File: config.mk
export PLATFORM = asap7
export DESIGN_NAME = button_debounce
export DESIGN_NICKNAME = d
export VERILOG_FILES = /design/src/rtl/debounce_pkg.sv /design/src/rtl/sync_ff.sv /design/src/rtl/button_debounce.sv
export SDC_FILE = /design/constraint.sdc
export NUM_CORES = 1
export LEC_CHECK = 0
export BUFFER_PORTS_ARGS = -buffer_cell BUFx2_ASAP7_75t_R
export CORE_MARGIN = 1.2
export CORE_UTILIZATION = 30
export CORNER = TC
export DETAILED_ROUTE_END_ITERATION = 7
export GPL_ROUTABILITY_DRIVEN = 0
export GPL_TIMING_DRIVEN = 0
export SYNTH_ARGS = -nofsm -noshare
export SYNTH_HDL_FRONTEND = slang
export SYNTH_SLANG_ARGS = --single-unit
File: constraint.sdc
# times in ps, capacitances in fF
create_clock -name i_clk -period 387 [get_ports i_clk]
set_input_delay 77.4 -clock i_clk [delete_from_list [all_inputs] [get_ports i_clk]]
set_output_delay 77.4 -clock i_clk [all_outputs]
set_load 1 [all_outputs]
File: src/rtl/debounce_pkg.sv
// Shared types and constants for the pad debouncer and its synchronizer.
package debounce_pkg;

    localparam int unsigned debounce_min_stable = 2;

    typedef enum logic [1:0] {
        ST_LOW,
        ST_PEND_HIGH,
        ST_HIGH,
        ST_PEND_LOW
    } debounce_state_t;

endpackage

File: src/rtl/sync_ff.sv
// Multi-flop synchronizer for a single asynchronous bit; resets to RESET_VAL.
module sync_ff #(
    parameter int unsigned STAGES    = 2,
    parameter logic        RESET_VAL = 1'b0
) (
    input  logic i_clk,
    input  logic i_rst_n,
    input  logic i_d,
    output logic o_q
);

    logic [STAGES-1:0] sync_q;

    always_ff @(posedge i_clk or negedge i_rst_n) begin
        if (!i_rst_n) begin
            sync_q <= {STAGES{RESET_VAL}};
        end else begin
            sync_q <= {sync_q[STAGES-2:0], i_d};
        end
    end

    assign o_q = sync_q[STAGES-1];

endmodule

File: src/rtl/button_debounce.sv
// Synchronizes and debounces a raw pad into a clean level plus one-cycle rise/fall strobes.
module button_debounce
    import debounce_pkg::*;
#(
    parameter int unsigned SYNC_STAGES   = 2,
    parameter int unsigned STABLE_CYCLES = 250000,
    parameter bit          INVERT        = 1'b0
) (
    input  logic i_clk,
    input  logic i_rst_n,
    input  logic i_in,
    output logic o_level,
    output logic o_rise,
    output logic o_fall
);

    localparam int unsigned CNT_W = $clog2(STABLE_CYCLES + 1);
    localparam logic [CNT_W-1:0] CNT_ONE  = CNT_W'(1);
    localparam logic [CNT_W-1:0] CNT_LAST = CNT_W'(STABLE_CYCLES - 1);

    if (SYNC_STAGES < debounce_min_stable || STABLE_CYCLES < debounce_min_stable) begin : g_param_err
        $error("button_debounce: SYNC_STAGES and STABLE_CYCLES must both be >= 2");
    end

    logic            sync_out;
    logic            s;
    debounce_state_t state;
    logic [CNT_W-1:0] cnt;

    // Reset to the idle pad value so a resting pad never looks like an edge.
    sync_ff #(
        .STAGES   (SYNC_STAGES),
        .RESET_VAL(INVERT)
    ) u_sync (
        .i_clk  (i_clk),
        .i_rst_n(i_rst_n),
        .i_d    (i_in),
        .o_q    (sync_out)
    );

    assign s = sync_out ^ INVERT;

    always_ff @(posedge i_clk or negedge i_rst_n) begin
        if (!i_rst_n) begin
            state   <= ST_LOW;
            cnt     <= '0;
            o_level <= 1'b0;
            o_rise  <= 1'b0;
            o_fall  <= 1'b0;
        end else begin
            o_rise <= 1'b0;
            o_fall <= 1'b0;
            unique case (state)
                ST_LOW: begin
                    if (s) begin
                        state <= ST_PEND_HIGH;
                        cnt   <= CNT_ONE;
                    end
                end
                ST_PEND_HIGH: begin
                    if (!s) begin
                        state <= ST_LOW;
                        cnt   <= '0;
                    end else if (cnt == CNT_LAST) begin
                        state   <= ST_HIGH;
                        cnt     <= '0;
                        o_level <= 1'b1;
                        o_rise  <= 1'b1;
                    end else begin
                        cnt <= cnt + CNT_ONE;
                    end
                end
                ST_HIGH: begin
                    if (!s) begin
                        state <= ST_PEND_LOW;
                        cnt   <= CNT_ONE;
                    end
                end
                ST_PEND_LOW: begin
                    if (s) begin
                        state <= ST_HIGH;
                        cnt   <= '0;
                    end else if (cnt == CNT_LAST) begin
                        state   <= ST_LOW;
                        cnt     <= '0;
                        o_level <= 1'b0;
                        o_fall  <= 1'b1;
                    end else begin
                        cnt <= cnt + CNT_ONE;
                    end
                end
                default: begin
                    state <= ST_LOW;
                    cnt   <= '0;
                end
            endcase
        end
    end

endmodule

==> results of run 1 <==
-- worst min-delay path by stage --
| stage | start | to | cells past startpoint |
|---|---|---|---|
| detailed placement | u_sync.sync_q[0]$_DFF_PN0_ | u_sync.sync_q[1]$_DFF_PN0_ | 1 |
| finish | i_in | u_sync.sync_q[0]$_DFF_PN0_ | 1 |
| global placement | u_sync.sync_q[0]$_DFF_PN0_ | u_sync.sync_q[1]$_DFF_PN0_ | 1 |
| CTS | i_in | u_sync.sync_q[0]$_DFF_PN0_ | 1 |
| global route | i_in | u_sync.sync_q[0]$_DFF_PN0_ | 1 |
| floorplan | u_sync.sync_q[0]$_DFF_PN0_ | u_sync.sync_q[1]$_DFF_PN0_ | 1 |
-- worst max-delay path: stages, from the launching register on --
cell and delay (ps):
DFFASRHQNx1 85, OR4x1 58, OR5x1 65, INVx1 26, AND5x1 44, AO21x2 18
-- routing by layer --
metal / wire length [µm] / part of all wire (%) / GRT usage (%) / vias to the layer above
M4: 18 / 4.9 / 0.850 / 11
M2: 158 / 43 / 10.0 / 868
M6: 0 / 0 / 0 / 0
M5: 8 / 2.2 / 1.43 / 0
M7: 0 / 0 / 0 / -
M3: 179 / 49 / 7.81 / 70
M1: - / - / - / 582
-- registers in the layout (all words and copies together) (netlist names) --
name           flops
cnt               18
state              2
u_sync.sync_q      2
o_fall             1
o_level            1
o_rise             1
-- cell usage in the layout, fill, tap and decap left out, types with 3 or more instances in the layout --
cell type,count
INVx1,27
DFFASRHQNx1,25
TIEHIx1,25
AO21x1,23
BUFx2,9
OR3x1,8
OR4x1,6
NOR2x1,6
OR2x2,6
OA21x2,6
AND5x1,5
AND3x1,5
OR5x1,5
AOI21x1,5
AND4x1,4
BUFx6f,3
-- metrics by stage --
stage	total power, W	instance area, µm²
floorplan	0.0000607	22.2
global placement	0.0000638	24.3
detailed placement	0.0000639	24.3
CTS	0.0000970	24.6
global route	0.000100	24.6
finish	0.0000968	24.6
-- cells by family (layout without fill, tap and decap cells) --
logic type             Yosys count  in the layout  share of synthesized area [%]
AND/OR/NAND/NOR                 50             50                           23.4
buffers and inverters           32             41                           8.41
AO/OA/AOI/OAI                   43             43                           21.7
XOR/XNOR                         2              2                           1.52
other                            1             25                          0.207
flip-flops                      25             25                           44.8
-- layout make-up --
class	count	share of cell area (%)
Inverter	27	4.80
Buffer	5	2.43
Clock buffer	3	0.888
Clock inverter	1	0.355
Sequential cell	25	38.5
Timing Repair Buffer	5	1.48
Tie cell	25	4.44
Tap cell	60	7.10
Multi-Input combinational cell	95	40.0
-- power groups by stage --
| stage | registers [W] | logic [W] | clock network, W |
|---|---|---|---|
| floorplan | 0.0000492 | 0.0000115 | 0 |
| global placement | 0.0000495 | 0.0000144 | 0 |
| detailed placement | 0.0000495 | 0.0000144 | 0 |
| CTS | 0.0000477 | 0.0000144 | 0.0000349 |
| global route | 0.0000479 | 0.0000155 | 0.0000369 |
| finish | 0.0000478 | 0.0000145 | 0.0000346 |
==> flow_results.org, run 1 <==
** Outcome
- Outcome :: finished, final reports clean

** Pwr
- Reported leakage power :: 16.2 nW
- In this run the power density over the cells is 3930 nW/µm².
- Max rail drop VDD :: 1.12 mV
- Internal power contribution :: 0.0000604 W
- Fraction of power consumed by combinational cells :: 15.0%
- The clock network burns 35.7% of the power.
- Proportion of power drawn by flip-flops and latches :: 49.3%
- Net Sw Power :: 0.0000364 W
- Sw Share :: 37.6%

** Synth
- Dividing the synthesized area by the synthesized cell count gives 0.138 µm².
- Sorting the synthesized cells by area gives the leading types as DFFASRHQNx1 (45%), AO21x1 (9.5%), INVx1 (5.6%).
- Leading cell types by count after synthesis :: INVx1 (27), DFFASRHQNx1 (25), AO21x1 (23)
- Number of distinct library cells after synthesis :: 31
- Summing the sequential cell areas from Yosys gives 44.8% of the chip area.
- Post-Syn Area :: 21.2 µm²
- In this run, synthesis produced a sequential element count of 25.
- For this run, the number of Yosys warnings is 1.
- INVx1 is the most common cell in the netlist.
- Share of flip-flops with an asynchronous set or reset :: 100%
- In the synthesized netlist the dominant register cell turns out to be DFFASRHQNx1.
- Area share of the largest cell type after synthesis :: 44.8%
- Summed over all instances, the cell type with the most area after synthesis is DFFASRHQNx1.
- After technology mapping, the gate count stands at 153.

** Final layout
- Fill count :: 335
- Multi-input logic area :: 9.86 µm²
- P&R area growth vs syn :: 16.4%
- Once layout is complete, the cells apart from fillers number 246.
- End-of-flow core utilization :: 36.6%
- Summing all flip-flop and latch instances after layout gives 9.48 µm².
- For this run, the post-layout net count is 190.
- The repair_antennas step left the layout with diodes totalling 0.
- Share of post-route cells with drive strength above 1 :: 17.7%

** Critical path
- STA classifies the critical path startpoint as a flop.
- In this run the worst setup path begins at cnt[0]$_DFFE_PN0P_.
- Endpoint of the worst register-to-register path :: cnt[13]$_DFFE_PN0P_
- The critical path ends at cnt[13]$_DFFE_PN0P_.
- The worst register-to-register path has a setup slack of 75 ps.
- In this run the critical register-to-register path is launched from cnt[0]$_DFFE_PN0P_.
- Crit path capture type :: flop
- Along the worst path, the maximum fanout reaches 6.
- Data arrives at the worst endpoint at 350 ps.
- Register-to-Register Path Depth :: 5
- For the worst setup path, the data required time is 425 ps.
- Kind of critical path :: flop to flop

** STA
- Post-layout minimum cycle time :: 312 ps
- Setup repair after global routing left no endpoint under its margin.
- The count of final hold-check violations was 0.
- Max-slew headroom :: 65.2%
- Final total negative setup slack :: 0 ps
- Final setup margin :: 75.2 ps
- Clock skew on the completed layout was measured at 5.63 ps.
- Minimum hold slack :: 16.8 ps
- Crit share post-route :: 80.6%
- Final number of max-transition violations :: 0
- Total setup violations reported at the end of the flow :: 0
- Maximum operating frequency :: 3210 MHz
- Transition time of the tightest slew-check pin :: 111 ps

** Placement
- Including well taps, the total number of placed cells is 242.
- Summed over all nets, the half-perimeter wirelength after detailed placement is 263 µm.
- Setup Slack @ Placement :: 86.9 ps
- Count of input and output buffers :: 5

** GRT
- Global Route Usage Sum :: 4.13%
- The number of global-route vias before repair was 1374.
- First-pass GRT wire length :: 624 µm
- After global routing the overflow that remains totals 0.
- Pin count of the biggest net entering global routing :: 26

** Drt
- Via count :: 1531
- DRC violations left :: 0
- Routed wirelength normalized by instance count :: 1.48 µm
- Iter 0 DRT Violations :: 38
- The detail route stage leaves a number of antenna-violating nets equal to 0.
- Summed over all layers, the routed wires come to 364 µm.
- The first detailed-routing pass ran for 3 iterations.
- Number of vias per cell :: 6.22

** Run
- Max Cap Violations :: 0

** Clocking
- Clock Pin Slew Worst Setup and Hold Paths :: 47 ps
- Clock tree synthesis inserted a total of 3 buffers.
- In this run the post-CTS setup repair buffer count came out at 0.
- At the later pin of the worst-skew pair, clock insertion delay measures 52 ps.
- TritonCTS built the clock tree.
- Buffer type at the clock tree root :: BUFx2
- Buffers inserted to repair hold after CTS numbered 0.
- No sink is reached through more buffers than the 2 on the longest clock path.
- For this design, the sink count on the clock tree is 25.
- Gates resized during post-CTS repair numbered 0.
- CTS built an H-tree with a depth of 1.

** Die
- Number of ports placed on the die boundary :: 6
- After floorplanning, the core was sized to cover 67.4 µm².
- Initial Util :: 31.4%
- In this run the vertical extent of the chip is 10.8 µm.
- In this run the horizontal extent of the chip is 10.8 µm.
- Die area :: 117 µm²
- Std cell rows :: 30

** Worst hold path
- Hold Crit Class :: primary input to flop
No activity file was read; power rests on OpenSTA's default activity.
==> run 2, diff against run 1 <==
--- a/config.mk
+++ b/config.mk
@@ -5,6 +5,7 @@
 export SDC_FILE = /design/constraint.sdc
 export NUM_CORES = 1
 export LEC_CHECK = 0
+export ABC_AREA = 1
 export BUFFER_PORTS_ARGS = -buffer_cell BUFx2_ASAP7_75t_R
 export CORE_MARGIN = 1.2
 export CORE_UTILIZATION = 30
==> constraint.sdc (replaced) <==
# times in ps, capacitances in fF
create_clock -name i_clk -period 310 [get_ports i_clk]
set_input_delay 62 -clock i_clk [delete_from_list [all_inputs] [get_ports i_clk]]
set_output_delay 62 -clock i_clk [all_outputs]
set_load 1 [all_outputs]
==> flow_results.org, run 2 <==
** GRT
- Pin count of the biggest net entering global routing :: 26 (unchanged)
- Global Route Usage Sum :: 3.86% (-0.27 points)
- Vias in the first global route :: 1391 (+1.2%)
- The sum of overflow across all layers after global routing is 0 (unchanged).
- First-pass GRT wire length :: 627 µm (+0.48%)

** Drt
- DRC violations left :: 0 (unchanged)
- The number of DRC violations after detailed-routing iteration 0 was 25 (-34%).
- Routed wire length :: 379 µm (+4.1%)
- M3 wirelength from detailed routing :: 183 µm (+2.2%)
- The antenna violation net count after detailed routing was 0 (unchanged).
- The wire length on M2 was 172 µm (+8.9%).
- In this run the top signal layer used is M5.
- Via count :: 1434 (-6.3%)
- The routed length on M4 came to 16 µm (-11%).
- The via-per-instance ratio is 5.45 (-12%).
- DRT Pass-1 Iters :: 2 (-1)
- The average wire per cell in the routed design is 1.44 µm (-2.6%).

** Synth
- Library cell with the highest instance count after synthesis :: DFFASRHQNx1
- Top cells by area in the synthesized netlist :: DFFASRHQNx1 (39%), OAI22x1 (6.0%), NOR2x1 (5.8%)
- The average instance area after synthesis came to 0.148 µm² (+7.1%).
- Top flip-flop cell by instance count after synthesis :: DFFASRHQNx1
- Post-Syn Area :: 24.1 µm² (+14%)
- By count the netlist is led by DFFASRHQNx1 (25), INVx1 (22), NOR2x1 (16).
- The number of register bits inferred by synthesis is 25 (unchanged).
- Share of flip-flops with an asynchronous set or reset :: 100% (unchanged)
- The register area share after synthesis was 39.3% (-5.5 points).
- The share of the synthesized area in the top cell type came to 39.3% (-5.5 points).
- YS warnings :: 1 (unchanged)
- Cell type with the largest total area after synthesis :: DFFASRHQNx1
- The number of library cell types mapped by synthesis came to 28 (-9.7%).
- The number of standard cells after synthesis was 163 (+6.5%).

** Critical path
- The delay of the slowest critical-path stage is 88 ps (+2 ps).
- The arrival time reported for the critical path endpoint is 331 ps (-19 ps).
- Required time reported for the critical path endpoint :: 343 ps (-83 ps)
- Family with the most delay on the worst path :: flip-flops
- Among the stages of the critical path, the cell type that occurs most often is NOR2x1.
- Critical-path cell with the highest stage delay :: DFFASRHQNx1
- Traced cell by cell, the critical path runs through INVx2 > NOR2x1 > NAND3x2 > NOR2x1 > AOI21x1 > INVx3 > BUFx12f > OAI22x1.
- STA classifies the critical path endpoint as a flop.
- STA classifies the critical path startpoint as a flop.
- Bufs and invs on worst path :: 3 (+2)
- Worst-path maximum fanout :: 10 (+4)
- The critical path is of the flop to flop type.

** STA
- Unrepaired setup endpoints after global routing :: false
- Count of final hold-check violations :: 0 (unchanged)
- The final critical delay including setup and external delays was 298 ps (-13.4 ps).
- Total setup violations reported at the end of the flow :: 0 (unchanged)
- Minimum hold slack :: 19.2 ps (+2.35 ps)
- Max-slew headroom :: 65.3% (+0.098 points)
- The worst clock skew is 5.25 ps (-0.382 ps).
- The transition time of the tightest slew-check pin was 111 ps (-0.313 ps).
- Crit share post-route :: 96.3% (+16 points)
- Final total negative setup slack :: 0 ps (unchanged)
- Final number of max-transition violations :: 0 (unchanged)
- The maximum clock rate was 3350 MHz (+4.5%).
- The final critical-path setup slack came to 11.6 ps (-63.6 ps).

** Pwr
- The portion of total power attributed to combinational logic was 38.7% (+24 points).
- Reported leakage power :: 17.8 nW (+10%)
- Max rail drop VDD :: 2.12 mV (+90%)
- Proportion of power drawn by flip-flops and latches :: 35.9% (-13 points)
- Clock share of power :: 25.4% (-10 points)
- Total power divided by cell area :: 7530 nW/µm² (+91%)
- Sw Share :: 42.7% (+5.1 points)
- The net switching component of the power came to 0.0000903 W (+150%).
- Internal power contribution :: 0.000121 W (+100%)

** Final layout
- In the final layout, the registers with the most flip-flops are cnt: 18 flops, state: 2 flops, u_sync.sync_q: 2 flops.
- Most flops, register :: cnt
- Total inserted antenna cells :: 0 (unchanged)
- The area of all placed cells without fillers was 28.1 µm² (+14%).
- Max FFs per register :: 18 (unchanged)
- The ratio of cells with drive above 1 in the final layout was 21.1% (+3.4 points).
- The net count of the finished layout came to 203 (+6.8%).
- The post-synthesis to final-layout area growth came to 16.4% (about the same).
- The final core utilization is 36.5% (-0.081 points).
- Commonest cells after routing, fill and taps aside :: DFFASRHQNx1 (25), TIEHIx1 (25), INVx1 (22)

** Placement
- The placed wire-length estimate after detailed placement was 283 µm (+7.6%).
- The port buffer count was 5 (unchanged).
- The pre-CTS worst setup slack was 17.0 ps (-70.0 ps).
- Placed standard-cell area :: 27.4 µm² (+13%)

** Clocking
- The clock insertion delay at the later pin of the skew report came to 51 ps (about the same).
- The count of cells resized by post-cts repair was 0 (unchanged).
- Clock Pin Slew Worst Setup and Hold Paths :: 45 ps (-2 ps)
- In this run the clock root is driven by a BUFx2.
- TritonCTS clock tree :: done
- The number of buffers added by the clock tree synthesis step was 3 (unchanged).
- Sink count of the clock tree :: 25 (unchanged)
- Number of buffers between clock root and the deepest sink :: 2 (unchanged)
- The number of levels in the clock H-tree was 1 (unchanged).

** Die
- Core Region :: 77.0 µm² (+14%)
- Number of ports placed on the die boundary :: 6 (unchanged)
- Std cell rows :: 32 (+6.7%)
- Height of the die :: 11.4 µm (+5.3%)
- Initial Util :: 31.3% (-0.062 points)
- The die outline area is 129 µm² (+11%).
- Width of the chip :: 11.4 µm (+5.3%)

** Worst hold path
- The min-delay analysis places its worst path in the category primary input to flop.

** Run
- The max-cap check violation count was 0 (unchanged).

** Outcome
- Outcome :: finished, final reports clean
-- run 2: changes by cell type after synthesis, moves of 8 or more --
cell / delta
AO21x1: -19
NAND2x1: +13
NOR2x1: +10
XOR2x2: +8
OAI22x1: +9
-- run 2: cells by family (layout without fill, tap and decap cells) --
family,after synthesis,in the layout,share of synthesized area [%]
simple gates,66,66,30.1
compound gates,29,29,14.9
buf+inv,29,41,6.83
flops,25,25,39.3
xor+xnor,13,13,8.70
other cells,1,25,0.181
-- run 2: path summary, 6_finish.rpt --
check	from	end	slack (ps)	cells after the start
min reg2reg	u_sync.sync_q[0]$_DFF_PN0_	u_sync.sync_q[1]$_DFF_PN0_	44	1
min	i_in	u_sync.sync_q[0]$_DFF_PN0_	19	2
max in group asynchronous	i_rst_n	cnt[6]$_DFFE_PN0P_	262	1
max	cnt[8]$_DFFE_PN0P_	cnt[4]$_DFFE_PN0P_	12	8
min in group asynchronous	i_rst_n	cnt[13]$_DFFE_PN0P_	20	1
max reg2reg	cnt[8]$_DFFE_PN0P_	cnt[4]$_DFFE_PN0P_	12	8
-- run 2: per-stage QoR --
step | std cells | total power (W)
4_1_cts | 260 | 0.000207
3_5_place_dp | 256 | 0.000154
6_report | 263 | 0.000211
5_1_grt | 263 | 0.000220
2_1_floorplan | 187 | 0.000144
3_3_place_gp | 256 | 0.000154
-- run 2: repair_timing --
action | CTS | global route
endpoints found under the hold margin | 0 | 1
hold buffers | 0 | 1
setup buffers | 0 | 2
endpoints found under the setup margin | 0 | 5
-- run 2: final cells by class --
class	instances	area, µm²
tie cells	25	1.09
fillers	396	48.9
flip-flops and latches	25	9.48
repair buffers	8	0.612
clock buffers	4	0.423
plain buffers	4	0.481
inverters	25	1.17
well taps	64	1.87
multi-input cells	108	13.0
-- run 2: worst reg2reg max path: stages, from the launching register on --
cell	delay [ps]
DFFASRHQNx1	88
INVx2	22
NOR2x1	21
NAND3x2	26
NOR2x1	17
AOI21x1	36
INVx3	27
BUFx12f	29
OAI22x1	14
-- run 2: metal layers --
layer  up-vias  track usage [%]
M1         571                -
M2         821             9.33
M3          36             7.63
M4           6             1.02
M5           0            0.756
M6           0                0
M7           -                0
-- run 2: power by group through the flow --
stage / clock [W] / sequential, W / combinational (W)
3_3_place_gp: 0 / 0.0000794 / 0.0000746
6_report: 0.0000536 / 0.0000758 / 0.0000819
2_1_floorplan: 0 / 0.0000786 / 0.0000650
3_5_place_dp: 0 / 0.0000796 / 0.0000746
4_1_cts: 0.0000552 / 0.0000772 / 0.0000747
5_1_grt: 0.0000583 / 0.0000763 / 0.0000857
